**config.mk**
```make
export PLATFORM = asap7
export DESIGN_NAME = muldiv_seq_flat
export DESIGN_NICKNAME = d
export VERILOG_FILES = /design/src/rtl/muldiv_if.sv /design/src/rtl/muldiv_seq.sv /design/src/flat_wrapper.sv
export SDC_FILE = /design/constraint.sdc
export NUM_CORES = 1
export LEC_CHECK = 0
export BUFFER_PORTS_ARGS = -buffer_cell BUFx2_ASAP7_75t_R
export CAP_MARGIN = 20
export CORE_UTILIZATION = 44
export CORNER = TC
export CTS_BUF_LIST = BUFx8_ASAP7_75t_R
export CTS_CLUSTER_SIZE = 30
export DETAILED_ROUTE_END_ITERATION = 8
export PLACE_DENSITY_LB_ADDON = 0.1
export SLEW_MARGIN = 25
export SYNTH_ARGS = -nofsm -noshare
export SYNTH_HDL_FRONTEND = slang
export SYNTH_SLANG_ARGS = --single-unit
```
**constraint.sdc**
```tcl
# times in ps, capacitances in fF
create_clock -name clk -period 510 [get_ports clk]
set_input_delay 51 -clock clk [delete_from_list [all_inputs] [get_ports clk]]
set_output_delay 51 -clock clk [all_outputs]
set_load 10 [all_outputs]
```
**src/rtl/muldiv_if.sv**
```systemverilog
// Handshake/result bundle for the sequential multiply/divide unit.
// The master side issues operations and MTHI/MTLO writes; the slave side is the unit.
interface muldiv_if;
  logic        start;
  logic [1:0]  op;
  logic [31:0] a;
  logic [31:0] b;
  logic        hi_we;
  logic        lo_we;
  logic [31:0] wdata;
  logic        busy;
  logic        done;
  logic        dbz;
  logic [31:0] hi;
  logic [31:0] lo;

  modport master (
    output start, op, a, b, hi_we, lo_we, wdata,
    input  busy, done, dbz, hi, lo
  );

  modport slave (
    input  start, op, a, b, hi_we, lo_we, wdata,
    output busy, done, dbz, hi, lo
  );
endinterface

```
**src/rtl/muldiv_seq.sv**
```systemverilog
// Sequential MULT/MULTU/DIV/DIVU unit with HI/LO registers (IDLE -> RUN x32 -> FIX).
// Define MULDIV_FAST_MULT_EN to compute multiplies in one cycle and skip RUN.
module muldiv_seq (
  input logic     clk,
  input logic     rst_n,
  muldiv_if.slave bus
);
  typedef enum logic [1:0] {S_IDLE = 2'd0, S_RUN = 2'd1, S_FIX = 2'd2} state_e;

  state_e      state_q, state_d;
  logic [63:0] acc_q, acc_d;
  logic [31:0] mb_q, mb_d, hi_q, hi_d, lo_q, lo_d;
  logic [4:0]  cnt_q, cnt_d;
  logic        neg_q, neg_d, rsgn_q, rsgn_d, div_q, div_d, dbzp_q, dbzp_d;
  logic        done_q, dbz_q;

  logic        accept, running, fix_wr, mt_ok;
  logic        sgn_op, is_div, b_zero, a_neg, b_neg;
  logic [31:0] a_mag, b_mag;

  assign sgn_op = ~bus.op[0];
  assign is_div = bus.op[1];
  assign b_zero = (bus.b == 32'd0);
  assign a_neg  = sgn_op & bus.a[31];
  assign b_neg  = sgn_op & bus.b[31];
  assign a_mag  = a_neg ? (32'd0 - bus.a) : bus.a;
  assign b_mag  = b_neg ? (32'd0 - bus.b) : bus.b;

  // acc holds {partial product, multiplier} or {remainder, dividend/quotient}
  logic [32:0] mul_sum, rem_sh;
  logic [63:0] mul_nxt, div_nxt;
  logic [31:0] rem_sub;
  logic        ge;

  assign mul_sum = {1'b0, acc_q[63:32]} + (acc_q[0] ? {1'b0, mb_q} : 33'd0);
  assign mul_nxt = {mul_sum, acc_q[31:1]};
  assign rem_sh  = acc_q[63:31];
  assign ge      = (rem_sh >= {1'b0, mb_q});
  assign rem_sub = rem_sh[31:0] - mb_q;
  assign div_nxt = {(ge ? rem_sub : rem_sh[31:0]), acc_q[30:0], ge};

  logic [63:0] prod;
  logic [31:0] quo, rem, res_hi, res_lo;

  assign prod = neg_q  ? (64'd0 - acc_q)        : acc_q;
  assign quo  = neg_q  ? (32'd0 - acc_q[31:0])  : acc_q[31:0];
  assign rem  = rsgn_q ? (32'd0 - acc_q[63:32]) : acc_q[63:32];

  always_comb begin
    res_hi = prod[63:32];
    res_lo = prod[31:0];
    if (dbzp_q) begin
      res_hi = acc_q[31:0];
      res_lo = 32'hFFFF_FFFF;
    end else if (div_q) begin
      res_hi = rem;
      res_lo = quo;
    end
  end

  // FSM: state register
  always_ff @(posedge clk) begin
    if (!rst_n) state_q <= S_IDLE;
    else        state_q <= state_d;
  end

  // FSM: next state
  always_comb begin
    state_d = state_q;
    unique case (state_q)
      S_IDLE: if (bus.start) begin
        if (is_div && b_zero) state_d = S_FIX;
`ifdef MULDIV_FAST_MULT_EN
        else if (!is_div)     state_d = S_FIX;
`endif
        else                  state_d = S_RUN;
      end
      S_RUN:   if (cnt_q == 5'd31) state_d = S_FIX;
      S_FIX:   state_d = S_IDLE;
      default: state_d = S_IDLE;
    endcase
  end

  // FSM: outputs
  always_comb begin
    accept  = (state_q == S_IDLE) &  bus.start;
    mt_ok   = (state_q == S_IDLE) & ~bus.start;
    running = (state_q == S_RUN);
    fix_wr  = (state_q == S_FIX);
  end

  always_comb begin
    acc_d  = acc_q;
    mb_d   = mb_q;
    cnt_d  = cnt_q;
    neg_d  = neg_q;
    rsgn_d = rsgn_q;
    div_d  = div_q;
    dbzp_d = dbzp_q;
    hi_d   = hi_q;
    lo_d   = lo_q;
    if (accept) begin
      mb_d   = b_mag;
      cnt_d  = 5'd0;
      div_d  = is_div;
      neg_d  = a_neg ^ b_neg;
      rsgn_d = a_neg;
      dbzp_d = is_div & b_zero;
      // divide-by-zero keeps the raw dividend so FIX can return it in HI
      acc_d  = (is_div & b_zero) ? {32'd0, bus.a} : {32'd0, a_mag};
`ifdef MULDIV_FAST_MULT_EN
      if (!is_div) acc_d = {32'd0, a_mag} * {32'd0, b_mag};
`endif
    end else if (running) begin
      cnt_d = cnt_q + 5'd1;
      acc_d = div_q ? div_nxt : mul_nxt;
    end else if (fix_wr) begin
      hi_d   = res_hi;
      lo_d   = res_lo;
      dbzp_d = 1'b0;
    end else if (mt_ok) begin
      if (bus.hi_we) hi_d = bus.wdata;
      if (bus.lo_we) lo_d = bus.wdata;
    end
  end

  always_ff @(posedge clk) begin
    if (!rst_n) begin
      acc_q  <= '0;
      mb_q   <= '0;
      cnt_q  <= '0;
      neg_q  <= 1'b0;
      rsgn_q <= 1'b0;
      div_q  <= 1'b0;
      dbzp_q <= 1'b0;
      hi_q   <= '0;
      lo_q   <= '0;
      done_q <= 1'b0;
      dbz_q  <= 1'b0;
    end else begin
      acc_q  <= acc_d;
      mb_q   <= mb_d;
      cnt_q  <= cnt_d;
      neg_q  <= neg_d;
      rsgn_q <= rsgn_d;
      div_q  <= div_d;
      dbzp_q <= dbzp_d;
      hi_q   <= hi_d;
      lo_q   <= lo_d;
      done_q <= fix_wr;
      dbz_q  <= fix_wr & dbzp_q;
    end
  end

  assign bus.busy = (state_q != S_IDLE);
  assign bus.done = done_q;
  assign bus.dbz  = dbz_q;
  assign bus.hi   = hi_q;
  assign bus.lo   = lo_q;
endmodule
```
**src/flat_wrapper.sv**
```systemverilog
// flat-port wrapper written by rule: the top's interface ports become plain ports
module muldiv_seq_flat 
  (clk, rst_n, bus_start, bus_op, bus_a, bus_b, bus_hi_we, bus_lo_we, bus_wdata, bus_busy, bus_done, bus_dbz, bus_hi, bus_lo);
  muldiv_if bus_i ();
  input logic clk;
  input logic rst_n;
  input wire logic [$bits(bus_i.start)-1:0] bus_start;
  input wire logic [$bits(bus_i.op)-1:0] bus_op;
  input wire logic [$bits(bus_i.a)-1:0] bus_a;
  input wire logic [$bits(bus_i.b)-1:0] bus_b;
  input wire logic [$bits(bus_i.hi_we)-1:0] bus_hi_we;
  input wire logic [$bits(bus_i.lo_we)-1:0] bus_lo_we;
  input wire logic [$bits(bus_i.wdata)-1:0] bus_wdata;
  output wire logic [$bits(bus_i.busy)-1:0] bus_busy;
  output wire logic [$bits(bus_i.done)-1:0] bus_done;
  output wire logic [$bits(bus_i.dbz)-1:0] bus_dbz;
  output wire logic [$bits(bus_i.hi)-1:0] bus_hi;
  output wire logic [$bits(bus_i.lo)-1:0] bus_lo;
  assign bus_i.start = bus_start;
  assign bus_i.op = bus_op;
  assign bus_i.a = bus_a;
  assign bus_i.b = bus_b;
  assign bus_i.hi_we = bus_hi_we;
  assign bus_i.lo_we = bus_lo_we;
  assign bus_i.wdata = bus_wdata;
  assign bus_busy = bus_i.busy;
  assign bus_done = bus_i.done;
  assign bus_dbz = bus_i.dbz;
  assign bus_hi = bus_i.hi;
  assign bus_lo = bus_i.lo;
  muldiv_seq u_core (.clk(clk), .rst_n(rst_n), .bus(bus_i));
endmodule
```
### Word level (Yosys, flattened, before mapping)

Index checks and enable logic that the tools add are counted.
Widths: inputs -> output; s select.

* bits in registers: 173
* word-level logic and storage cells: 81
* input port bits: 103
* RAM bits: 0
* output and inout bits: 67
* latch bits: 0
* memories: 0
* memory bits (read-only): 0

* bitwise gates (word level): 12
* reduce and logical (&&, ||, !) cells: 14
* eq/ne operators: 6
* mux-type cells: 28
* $lt $le $gt $ge: 1
* add/sub/neg operators: 8
* divide/modulo/power cells: 0
* $mul: 0
* shifts and indexed selects: 0

Operators with widths (number)
* $mux 32: 17
* $mux 64: 4
* $sub 1x32->32 const A: 4
* $sub 1x64->64 const A: 1
* $add 32x33->33: 1
* $ge 33x32->1: 1
* $logic_not 32->1: 1
* $sub 32x32->32: 1
* $reduce_bool 2->1: 6
* $reduce_and 4->1: 2
* $and 1x1->1: 6
* $mux 2: 3
* $add 5x1->5 const B: 1
* $eq 5x5->1 const B: 1
* $not 1->1: 5
* $ne 2x2->1 const B: 2
* $pmux 2 s2: 1
* $reduce_and 2->1: 2
* $mux 1: 3
* $eq 2x1->1 const B: 1
* $eq 2x2->1 const B: 1
* $logic_not 2->1: 1
* $ne 2x1->1 const B: 1
* $reduce_or 2->1: 1
* 2 further kinds: 2

### Depth between registers and ports, before layout

Gate-level depths: netlist of the first run.

* depth after elaboration: 5
* mapped depth: 17
* mapped depth without buffers: 12

### Least setup slack after synthesis of the first run

Ideal clock, no wire load.

* path type: register to register
* start: register u_core.acc_q[0]
* end: register u_core.acc_q[61]
* library setup time: 6.8 ps
* buffers on the path: 5
* arrival: 577.2 ps
* cell stages (with the launch flop): 18
* slack: -74.0 ps
* cell sequence: DFFHQNx1 > BUFx2 > BUFx2 > BUFx2 > BUFx2 > BUFx2 > OR2x2 > FAx1 > INVx1 > OA21x2 > OA21x2 > AO31x2 > AO211x2 > AO21x1 > AO21x1 > AND2x2 > XNOR2x2 > AO222x2

* longest elaborated chain between the ends: 5

RTL lines
* start, declared: line muldiv_seq.sv:11 `logic [63:0] acc_q, acc_d;`
* start signal, assigned: line muldiv_seq.sv:129 `acc_q <= '0;`
* start signal, assigned: line muldiv_seq.sv:141 `acc_q <= acc_d;`
* $mux 32: line muldiv_seq.sv:35 `assign mul_sum = {1'b0, acc_q[63:32]} + (acc_q[0] ? {1'b0, mb_q} : 33'd0);`
* $add 32x33->33: line muldiv_seq.sv:35
* $mux 64: line muldiv_seq.sv:116 `acc_d = div_q ? div_nxt : mul_nxt;`
* $mux 64: line muldiv_seq.sv:114 `end else if (running) begin`
* $mux 64: line muldiv_seq.sv:102 `if (accept) begin`

No other way between the ends. The select of a mux whose other input is x is not followed.
A chain may end at the register's enable or synchronous reset.

### Worst setup path in the final report of the first run

Ends and elaborated chain as after synthesis.

==> impl_results.md, run 1 <==
* Syn Nets at 2403
* First-pass GRT wire length at 11900 um
* Post-synthesis sequential area ratio at 18.9%
* Initial DRC Count at 678
* Final #Nets at 2527
* Tmin final at ~500 ps
* R2R cell count at 10
* Hold endpoint: u_core.bus.hi[31]
* Design area at between 200 and 300 um^2
* Final setup fails at 0
* Leakage at 0.284 uW
* Power Density at 5520 mW/mm^2
* Peak supply drop at approximately 2000 uV
* WL M4 at 949 um
* Hold Path Stages at 3
* Final Skew at 5.94 ps
* Startpoint Class: flip-flop
* Area grow syn2layout at 8.40%
* Crit. End Element: flip-flop
* Sequential Power Share at 30.3%
* IO Port Bufs at about 170
* NetSw at 637 uW
* Num rows at 91
* Tightest Pin Transition at 210 ps
* Share of layout cells above drive strength 1 at 48.1%
* Final Hold Vio Count at 0
* Final Max Tran Viols at 0
* Fill cell count at 3275
* CP max FO at 73
* Root Driver: BUFx8
* Int Power at 962 uW
* Netlist cell types at 42
* Synth Warn # at 1
* Worst skew pair latency at 72 ps
* Drt drc at 0
* Final worst path period share at 98.7%
* Clk pwr share at 21.6%
* Total power at approximately 1600 uW
* CTS buffer count at 17
* GPL Wtd Cong at 0.608
* Pin count of the biggest net entering global routing at about 110
* Sum of net half-perimeters after detailed placement at about 6600 um
* Mapped Cells at 2298
* Hold Slack at about 7.6 ps
* Worst slew margin at 34.5%
* N_diodes at 0
* Final ANT Viol Nets at 0
* Post-DP Area at 283 um^2
* Unrepaired setup endpoints after global routing: false
* Vias in the first global route at approximately 19000
* Hold buffer count at cts at 0
* Worst-path clk slew at 22 ps
* Synth Flop Type: DFFHQNx1
* Netlist Area Pre-Place at 268 um^2
* Synth area leaders: DFFHQNx1 19%, XNOR2x2 12%, AO21x1 7.9%
* Die area at 711 um^2
* Hold Crit Class: in -> reg
* Status: complete, no violations
* Final WL at 8340 um
* Core area at 605 um^2
* Post-synth ARST share at 0%
* Die Width at 26.7 um
* M3 WL at 3720 um
* CP required at roughly 580 ps
* R2r startpoint: u_core.acc_q[0]
* Sw frac at 39.8%
* Avg Cell Area, Syn at 0.116 um^2
* Critical path type: reg -> reg
* Max-cap check violation count at 0
* Vias per cell at 8.79
* DRT Pass-1 Iters at 4
* Routed wire per std cell at 3.19 um
* Logic pwr share at 48.1%
* Reg-to-reg slack, setup at 7 ps
* Routed vias at 23000
* Register bit count reported by yosys at 173
* Area share of the largest cell type after synthesis at about a fifth
* Fmax achieved at roughly 2.0 GHz
* DR top layer: M5
* CP arrival at 569 ps
* CTS tree: done
* H-Tree Depth at 4
* DIE HEIGHT at 26.7 um
* Top Ports at 170
* WL M2 at about 3500 um
* GRT Util Overall at 13.7%
* Sink Count at ~170
* Starting Density at 44.2%
* Reg-to-Reg End: u_core.acc_q[61]
* Hold path start: bus_wdata[31]
* Area leader, netlist: DFFHQNx1
* Maximum buffer depth of the clock tree at 2
* Grt total ovfl at 0
sequential cells by signal, indices dropped and copies added, names as in the netlist, 2 cells and up:
name            flops
u_core.state_q      2
u_core.cnt_q        5
u_core.mb_q        32
u_core.bus.lo      32
u_core.acc_q       64
u_core.bus.hi      32
power by group through the flow:
stage / Sequential (uW) / Clock [uW] / Combinational (uW)
after detailed placement: 501 / 0 / 759
final: 485 / 345 / 769
after global placement: 501 / 0 / 756
after global routing: 487 / 359 / 793
after floorplan: 482 / 0 / 647
after CTS: 485 / 347 / 760
cells in the final DEF, fill, tap and decap left out, types with 7 or more instances in the layout:
cell type and count:
AO21x1 242, BUFx2 168, AO221x1 47, NAND2x1 90
XOR2x2 55, AND3x1 102, NOR2x1 87, AOI21x1 33
OA211x2 142, OR3x1 77, BUFx8 17, OR5x1 17
AND5x1 20, INVx1 188, MAJx2 36, BUFx3 135
OAI21x1 25, DFFHQNx1 169, AND4x1 47, AO22x1 19
OR2x2 76, OR4x1 27, NOR3x1 9, OA22x2 21
AO32x1 29, OAI22x1 15, OA21x2 159, AND2x2 111
XNOR2x2 197, AO211x2 8, AO222x2 7, AOI211x1 8
cell usage after synthesis, types with 20 or more instances:
library cell	n
AND2x2	111
AND3x1	102
AND4x1	47
AND5x1	20
AO21x1	242
AO221x1	47
AO32x1	29
AOI21x1	33
BUFx2	203
DFFHQNx1	173
INVx1	188
MAJx2	36
NAND2x1	90
NOR2x1	87
OA211x2	142
OA21x2	159
OA22x2	21
OAI21x1	25
OR2x2	76
OR3x1	77
OR4x1	27
XNOR2x2	197
XOR2x2	55
how the worst max path moves through the flow:
stage	startpoint	endpoint	slack, ps	cells after the start
final	u_core.acc_q[0]	u_core.acc_q[61]	7	10
after global routing	u_core.acc_q[0]	u_core.acc_q[61]	6	13
after floorplan	bus_b[0]	u_core.acc_q[9]	-2	12
after CTS	u_core.acc_q[0]	u_core.acc_q[61]	29	10
after global placement	bus_b[0]	u_core.acc_q[20]	-2	12
after detailed placement	bus_b[0]	u_core.acc_q[20]	-7	12
layout make-up:
| class | instances | area, um^2 | area share (%) |
|---|---|---|---|
| clock buffers | 17 | 2.97 | 1.03 |
| flip-flops and latches | 173 | 50.5 | 17.4 |
| inverters | 188 | 8.22 | 2.84 |
| repair buffers | 310 | 25.4 | 8.75 |
| clock inverters | 15 | 3.76 | 1.30 |
| multi-input cells | 1732 | 194 | 66.8 |
| well taps | 182 | 5.31 | 1.83 |
timing repair:
action	CTS	global route
setup endpoints to repair	0	1
setup buffers	0	3
resized for setup	0	0
through the flow:
stage	TNS (ps)	utilization (%)	setup WS (ps)	std cells
detailed placement	-6.69	46.8	-6.69	2582
global route	0	47.9	5.71	2617
global placement	-2.23	46.8	-2.23	2582
CTS	0	47.9	29.4	2614
finish	0	47.9	6.72	2617
floorplan	-5.78	-	-2.28	2298
layer usage:
metal	up-vias	GRT usage [%]
M2	12900	35.2
M6	0	0
M5	0	2.25
M3	1528	25.3
M7	-	0
M4	133	4.57
M1	8438	-
critical path, cell delays in order (launching register included):
cell	delay, ps
DFFHQNx3	83
BUFx24	39
OR5x1	67
AO33x2	46
OR3x1	34
AO211x2	30
AO21x1	29
AO21x1	26
AND2x2	21
XNOR2x2	26
AO222x2	42
cells by family (layout without fill, tap and decap cells):
kind of cell | Yosys count | after routing | share of synthesized area [%]
AOI/OAI and AO/OA | 775 | 775 | 32.5
xor gates and xnor gates | 252 | 252 | 15.1
adders and majority gates | 38 | 38 | 1.92
DFF | 173 | 173 | 18.9
buffers and inverters | 393 | 530 | 8.69
and+or+nand+nor | 667 | 667 | 23.0
No activity file was read; power rests on OpenSTA's default activity.
==> run 2, diff against run 1 <==
CORE_MARGIN = 1.5   (was not set)
PLACE_DENSITY = 0.76   (was not set)
PLACE_DENSITY_LB_ADDON = not set   (was 0.1)
==> impl_results.md, run 2 (synthesis gave the netlist of run 1 again) <==
* Num rows at 90 (-1.1%)
* Cell mode on critical path: AO21x1
* Final Skew at 14.2 ps (+8.22 ps)
* Violated checks: setup timing
* Max-cap check violation count at 0 (unchanged)
* Most flops, register: u_core.acc_q
* CP required at 573 ps (-2 ps)
* NetSw at 615 uW (-3.5%)
* Setup bufs post-CTS at 0 (unchanged)
* DIE HEIGHT at 27.7 um (+3.8%)
* Fmax achieved at 1.95 GHz (-2.0%)
* Largest register FFs at 64 (unchanged)
* Critical path type: reg -> reg
* Fill cell count at 2898 (-12%)
* Pin count of the biggest net entering global routing at 106 (unchanged)
* CP top delay family: compound AO/OA/AOI/OAI gates
* Slowest-stage cell, CP: DFFHQNx3
* Drt drc at 0 (unchanged)
* Routed vias at 23200 (+1.0%)
* Sum of net half-perimeters after detailed placement at 6220 um (-5.3%)
* N_diodes at 0 (unchanged)
* Vias per cell at 8.92 (+1.5%)
* Root Driver: BUFx8
* Hold path start: bus_wdata[6]
* Crit path from: u_core.acc_q[0]
* Post-DP Area at 282 um^2 (-0.36%)
* Hold buffer count at cts at 0 (unchanged)
* Hold Slack at 10.6 ps (+2.94 ps)
* Tightest Pin Transition at 220 ps (+10.2 ps)
* Final worst path period share at 101% (+2.0 points)
* R2r startpoint: u_core.acc_q[0]
* Sw frac at 39.3% (-0.55 points)
* Final Max Tran Viols at 0 (unchanged)
* Starting Density at 44.7% (+0.49 points)
* H-Tree Depth at 4 (unchanged)
* Top Ports at 170 (unchanged)
* Worst slew margin at 31.3% (-3.2 points)
* Int Power at 950 uW (-1.2%)
* Slack of the critical path at -3.68 ps (-10.4 ps)
* Worst skew pair latency at 79 ps (+7 ps)
* Worst-path clk slew at 21 ps (about the same)
* Leakage at 0.282 uW (-1.0%)
* IO Port Bufs at 169 (unchanged)
* CTS buffer count at 17 (unchanged)
* DRT Pass-1 Iters at 4 (unchanged)
* Peak supply drop at 1870 uV (-9.0%)
* First-pass GRT wire length at 11400 um (-4.2%)
* Inst Count DP at 2573 (-0.35%)
* Die Width at 27.7 um (+3.8%)
* Core area at 598 um^2 (-1.1%)
* Share of layout cells above drive strength 1 at 47.9% (-0.19 points)
* Most frequent cells in the layout: 242 x AO21x1, 197 x XNOR2x2, 188 x INVx1
* CP peak stage delay at 80 ps (-3 ps)
* Unrepaired setup endpoints after global routing: false
* Final WL at 7840 um (-6.0%)
* Crit. End Element: flip-flop
* Final Hold Vio Count at 0 (unchanged)
* CTS tree: done
* Grt total ovfl at 0 (unchanged)
* Startpoint Class: flip-flop
* Routed wire per std cell at 3.01 um (-5.6%)
* Area grow syn2layout at 7.55%
* GPL Wtd Cong at 0.640 (+5.2%)
* Design area at 288 um^2 (-0.78%)
* Post-route insts no fill at 2606 (-0.42%)
* CP max FO at 46 (-37%)
* Final #Nets at 2518 (-0.36%)
* Tmin final at 514 ps (+10.4 ps)
* GRT Util Overall at 11.9% (-1.9 points)
* Initial DRC Count at 695 (+2.5%)
* Commonest non-fill, non-tap cell in the layout: AO21x1
* Final setup fails at 1 (+1)
* Final ANT Viol Nets at 0 (unchanged)
* Sequential Power Share at 31.1% (+0.8 points)
* Die area at 765 um^2 (+7.6%)
* Vias in the first global route at 20000 (+2.8%)
* Power Density at 5440 mW/mm^2 (-1.3%)
* # resized after CTS at 0 (unchanged)
* Maximum buffer depth of the clock tree at 2 (unchanged)
* Status: complete, but fails checks
* CP arrival at 577 ps (+8 ps)
* Logic pwr share at 48.3% (+0.2 points)
* Clk pwr share at 20.6% (-1.0 points)
* Hold Crit Class: in -> reg
* Crit path cell chain: BUFx6f > BUFx10 > OA21x2 > OR4x1 > AO31x2 > OR3x1 > AO21x1 > AO21x1 > AO21x1 > AO21x1 > AO21x1 > AO32x1
* Buffers plus inverters on the worst setup path at 2 (+1)
* Sink Count at 173 (unchanged)
[run 2: changes by cell type in the layout (fill, tap and decap cells not counted), sizes merged]
cell	delta
INV	+3
BUF	-9
CKINVDC	-3
[run 2: tightest hold or removal path, cell delays in order]
cell and delay (ps):
BUFx2 19, AOI21x1 12, AOI221x1 14
[run 2: final cells by class]
class | count | area (um^2) | area share (%)
Clock inverter | 15 | 2.70 | 0.937
Inverter | 188 | 8.22 | 2.86
Clock buffer | 17 | 2.97 | 1.03
Tap cell | 180 | 5.25 | 1.82
Timing Repair Buffer | 301 | 24.2 | 8.42
Multi-Input combinational cell | 1732 | 194 | 67.4
Sequential cell | 173 | 50.5 | 17.6
[run 2: path summary, 6_finish.rpt]
check                       to  slack, ps  cells past startpoint
max           u_core.acc_q[60]         -4                     12
min           u_core.bus.lo[6]         11                      3
max reg2reg   u_core.acc_q[60]         -4                     12
min reg2reg  u_core.bus.hi[31]         53                      1
[run 2: per-layer routing]
layer	vias up	track usage (%)	wire length (um)	share of wire (%)
M1	8420	-	-	-
M2	12500	27.2	2670	34
M3	2056	23.8	3730	48
M4	228	4.23	1220	16
M5	6	2.45	216	2.8
M6	0	0	10	0.13
M7	-	0	0	0
[run 2: per-stage QoR]
stage          setup TNS, ps  util [%]  setup slack [ps]  power, uW
4_1_cts                    0      48.1              21.3       1550
3_3_place_gp               0      47.1              11.2       1240
5_1_grt                    0      48.1             0.609       1600
6_report               -3.68      48.1             -3.68       1570
2_1_floorplan          -5.78         -             -2.28       1130
3_5_place_dp               0      47.1              7.31       1250
[run 2: power by group through the flow]
stage,Clock (uW),Sequential [uW],Combinational (uW)
finish,322,488,756
global route,335,489,776
CTS,322,487,747
detailed placement,0,502,745
global placement,0,502,738
floorplan,0,482,647
==> run 3, diff against run 2 <==
PLACE_DENSITY = 0.74   (was 0.76)
clock period = 570 ps   (was 510 ps; I/O delays follow)
==> impl_results.md, run 3 (synthesis gave the netlist of run 1 again) <==
* Status: complete, no violations
* Hold buffer count at cts at 0 (unchanged)
* Starting Density at 44.7% (unchanged)
* Vias in the first global route at 19500 (-2.7%)
* Unrepaired setup endpoints after global routing: false
* Crit path cell chain: BUFx10 > INVx1 > AND5x1 > NOR3x1 > OR3x1 > AO211x2 > AO21x1 > AO21x1 > AND2x2 > XNOR2x2 > AO222x2
* Die area at 765 um^2 (unchanged)
* Initial DRC Count at 642 (-7.6%)
* Maximum buffer depth of the clock tree at 2 (unchanged)
* Routed vias at 23000 (-0.84%)
* Final WL at 7780 um (-0.70%)
* Final Max Tran Viols at 0 (unchanged)
* DIE HEIGHT at 27.7 um (unchanged)
* CP peak stage delay at 78 ps (-2 ps)
* GPL Wtd Cong at 0.639 (-0.16%)
* Die Width at 27.7 um (unchanged)
* GRT Util Overall at 11.7% (-0.15 points)
* Tmin final at 534 ps (+20.3 ps)
* Slowest-stage cell, CP: DFFHQNx3
* Hold path start: bus_wdata[31]
* Routed wire per std cell at 3.04 um (+1.2%)
* Setup bufs post-CTS at 0 (unchanged)
* Fill cell count at 2947 (+1.7%)
* # resized after CTS at 0 (unchanged)
* Core area at 598 um^2 (unchanged)
* N_diodes at 0 (unchanged)
* Most frequent cells in the layout: 242 x AO21x1, 197 x XNOR2x2, 188 x INVx1
* IO Port Bufs at 169 (unchanged)
* Commonest non-fill, non-tap cell in the layout: AO21x1
* Setup_tns at 0 ps (+3.68 ps)
* CTS buffer count at 17 (unchanged)
* Worst slew margin at 27.0% (-4.3 points)
* Grt total ovfl at 0 (unchanged)
* Largest register FFs at 64 (unchanged)
* Sink Count at 173 (unchanged)
* Worst-path clk slew at 22 ps (about the same)
* Num rows at 90 (unchanged)
* R2R cell count at 11 (-1)
* Buffers plus inverters on the worst setup path at 2 (unchanged)
* CP required at 633 ps (+59 ps)
* Most flops, register: u_core.acc_q
* Register Area at 50.5 um^2 (unchanged)
* Critical path type: reg -> reg
* Final Hold Vio Count at 0 (unchanged)
* Hold endpoint: u_core.bus.hi[31]
* CP arrival at 597 ps (+20 ps)
* Reg-to-Reg End: u_core.acc_q[61]
* Root Driver: BUFx8
* Pin count of the biggest net entering global routing at 114 (+7.5%)
* Power Density at 4900 mW/mm^2 (-9.9%)
* Top Ports at 170 (unchanged)
* Hold Path Stages at 3 (unchanged)
* Footprint of the multi-input gates at 194 um^2 (unchanged)
* Hold Crit Class: in -> reg
* Worst slack, placed at 34.6 ps (+27.3 ps)
* Startpoint Class: flip-flop
* Sum of net half-perimeters after detailed placement at 6090 um (-2.1%)
* H-Tree Depth at 4 (unchanged)
* Worst skew pair latency at 79 ps (about the same)
* CP top delay family: simple AND/OR/NAND/NOR gates
* Crit. End Element: flip-flop
* Final ANT Viol Nets at 0 (unchanged)
* CTS tree: done
* Leakage at 0.273 uW (-2.9%)
* Final setup fails at 0 (-1)
* Fmax achieved at 1.87 GHz (-3.8%)
* Final worst path period share at 93.7% (-7.0 points)
* Max-cap check violation count at 0 (unchanged)
* R2r startpoint: u_core.acc_q[0]
* Final #Nets at 2470 (-1.9%)
* Peak supply drop at 1840 uV (-1.7%)
* Final Skew at 14.7 ps (+0.493 ps)
* Vias per cell at 9.01 (+1.0%)
* Share of layout cells above drive strength 1 at 46.8% (-1.1 points)
* Reg-to-reg slack, setup at 36 ps (+40 ps)
* CP max FO at 68 (+48%)
* Cell mode on critical path: AO21x1
* Tightest Pin Transition at 234 ps (+13.8 ps)
* First-pass GRT wire length at 11300 um (-0.96%)
* Area grow syn2layout at 6.29%
* Drt drc at 0 (unchanged)
* DRT Pass-1 Iters at 5 (+1)
* Slack of the critical path at 36.0 ps (+39.7 ps)
-- run 3: power by group --
part	leakage, uW	switching, uW	internal, uW
Combinational	0.228	336	321
Clock	0.00650	168	126
Sequential	0.0390	42.5	401
-- run 3: worst reg2reg max path: cells and delay by family (launching register included) --
family	cells	stage delay [ps]
buf+inv	2	154
simple gates	4	135
compound gates	4	130
flops	1	78
xor+xnor	1	26
-- run 3: per-stage QoR --
stage	power, uW	utilization, %	cell area [um^2]	cells	hold WS [ps]
detailed placement	1100	46.4	278	2526	53.7
CTS	1380	47.5	284	2558	9.62
finish	1390	47.5	284	2558	5.90
global placement	1100	46.4	278	2526	52.4
global route	1420	47.5	284	2558	2.29
floorplan	1010	-	268	2298	50.5
-- run 3: cell type report --
type	count	share of cell area, %
Multi-Input combinational cell	1732	68.2
Sequential cell	173	17.8
Timing Repair Buffer	253	6.98
Inverter	188	2.89
Tap cell	180	1.85
Clock inverter	14	1.24
Clock buffer	18	1.11
-- run 3: layer usage --
| metal | vias to the layer above | track usage, % | wire (um) |
|---|---|---|---|
| M3 | 2022 | 22.7 | 3610 |
| M1 | 8324 | - | - |
| M5 | 2 | 2.60 | 246 |
| M2 | 12400 | 27.1 | 2750 |
| M4 | 247 | 4.69 | 1180 |
| M7 | - | 0 | 0 |
| M6 | 0 | 0 | 2 |
-- run 3: how the worst max path moves through the flow --
stage / cells after the start / end / start / slack (ps)
5_1_grt: 11 / u_core.acc_q[61] / u_core.acc_q[0] / 45
3_5_place_dp: 12 / u_core.acc_q[20] / bus_b[3] / 35
3_3_place_gp: 12 / u_core.acc_q[20] / bus_b[3] / 39
4_1_cts: 10 / u_core.acc_q[55] / u_core.acc_q[58] / 67
6_report: 11 / u_core.acc_q[61] / u_core.acc_q[0] / 36
2_1_floorplan: 17 / u_core.acc_q[61] / u_core.acc_q[0] / 1
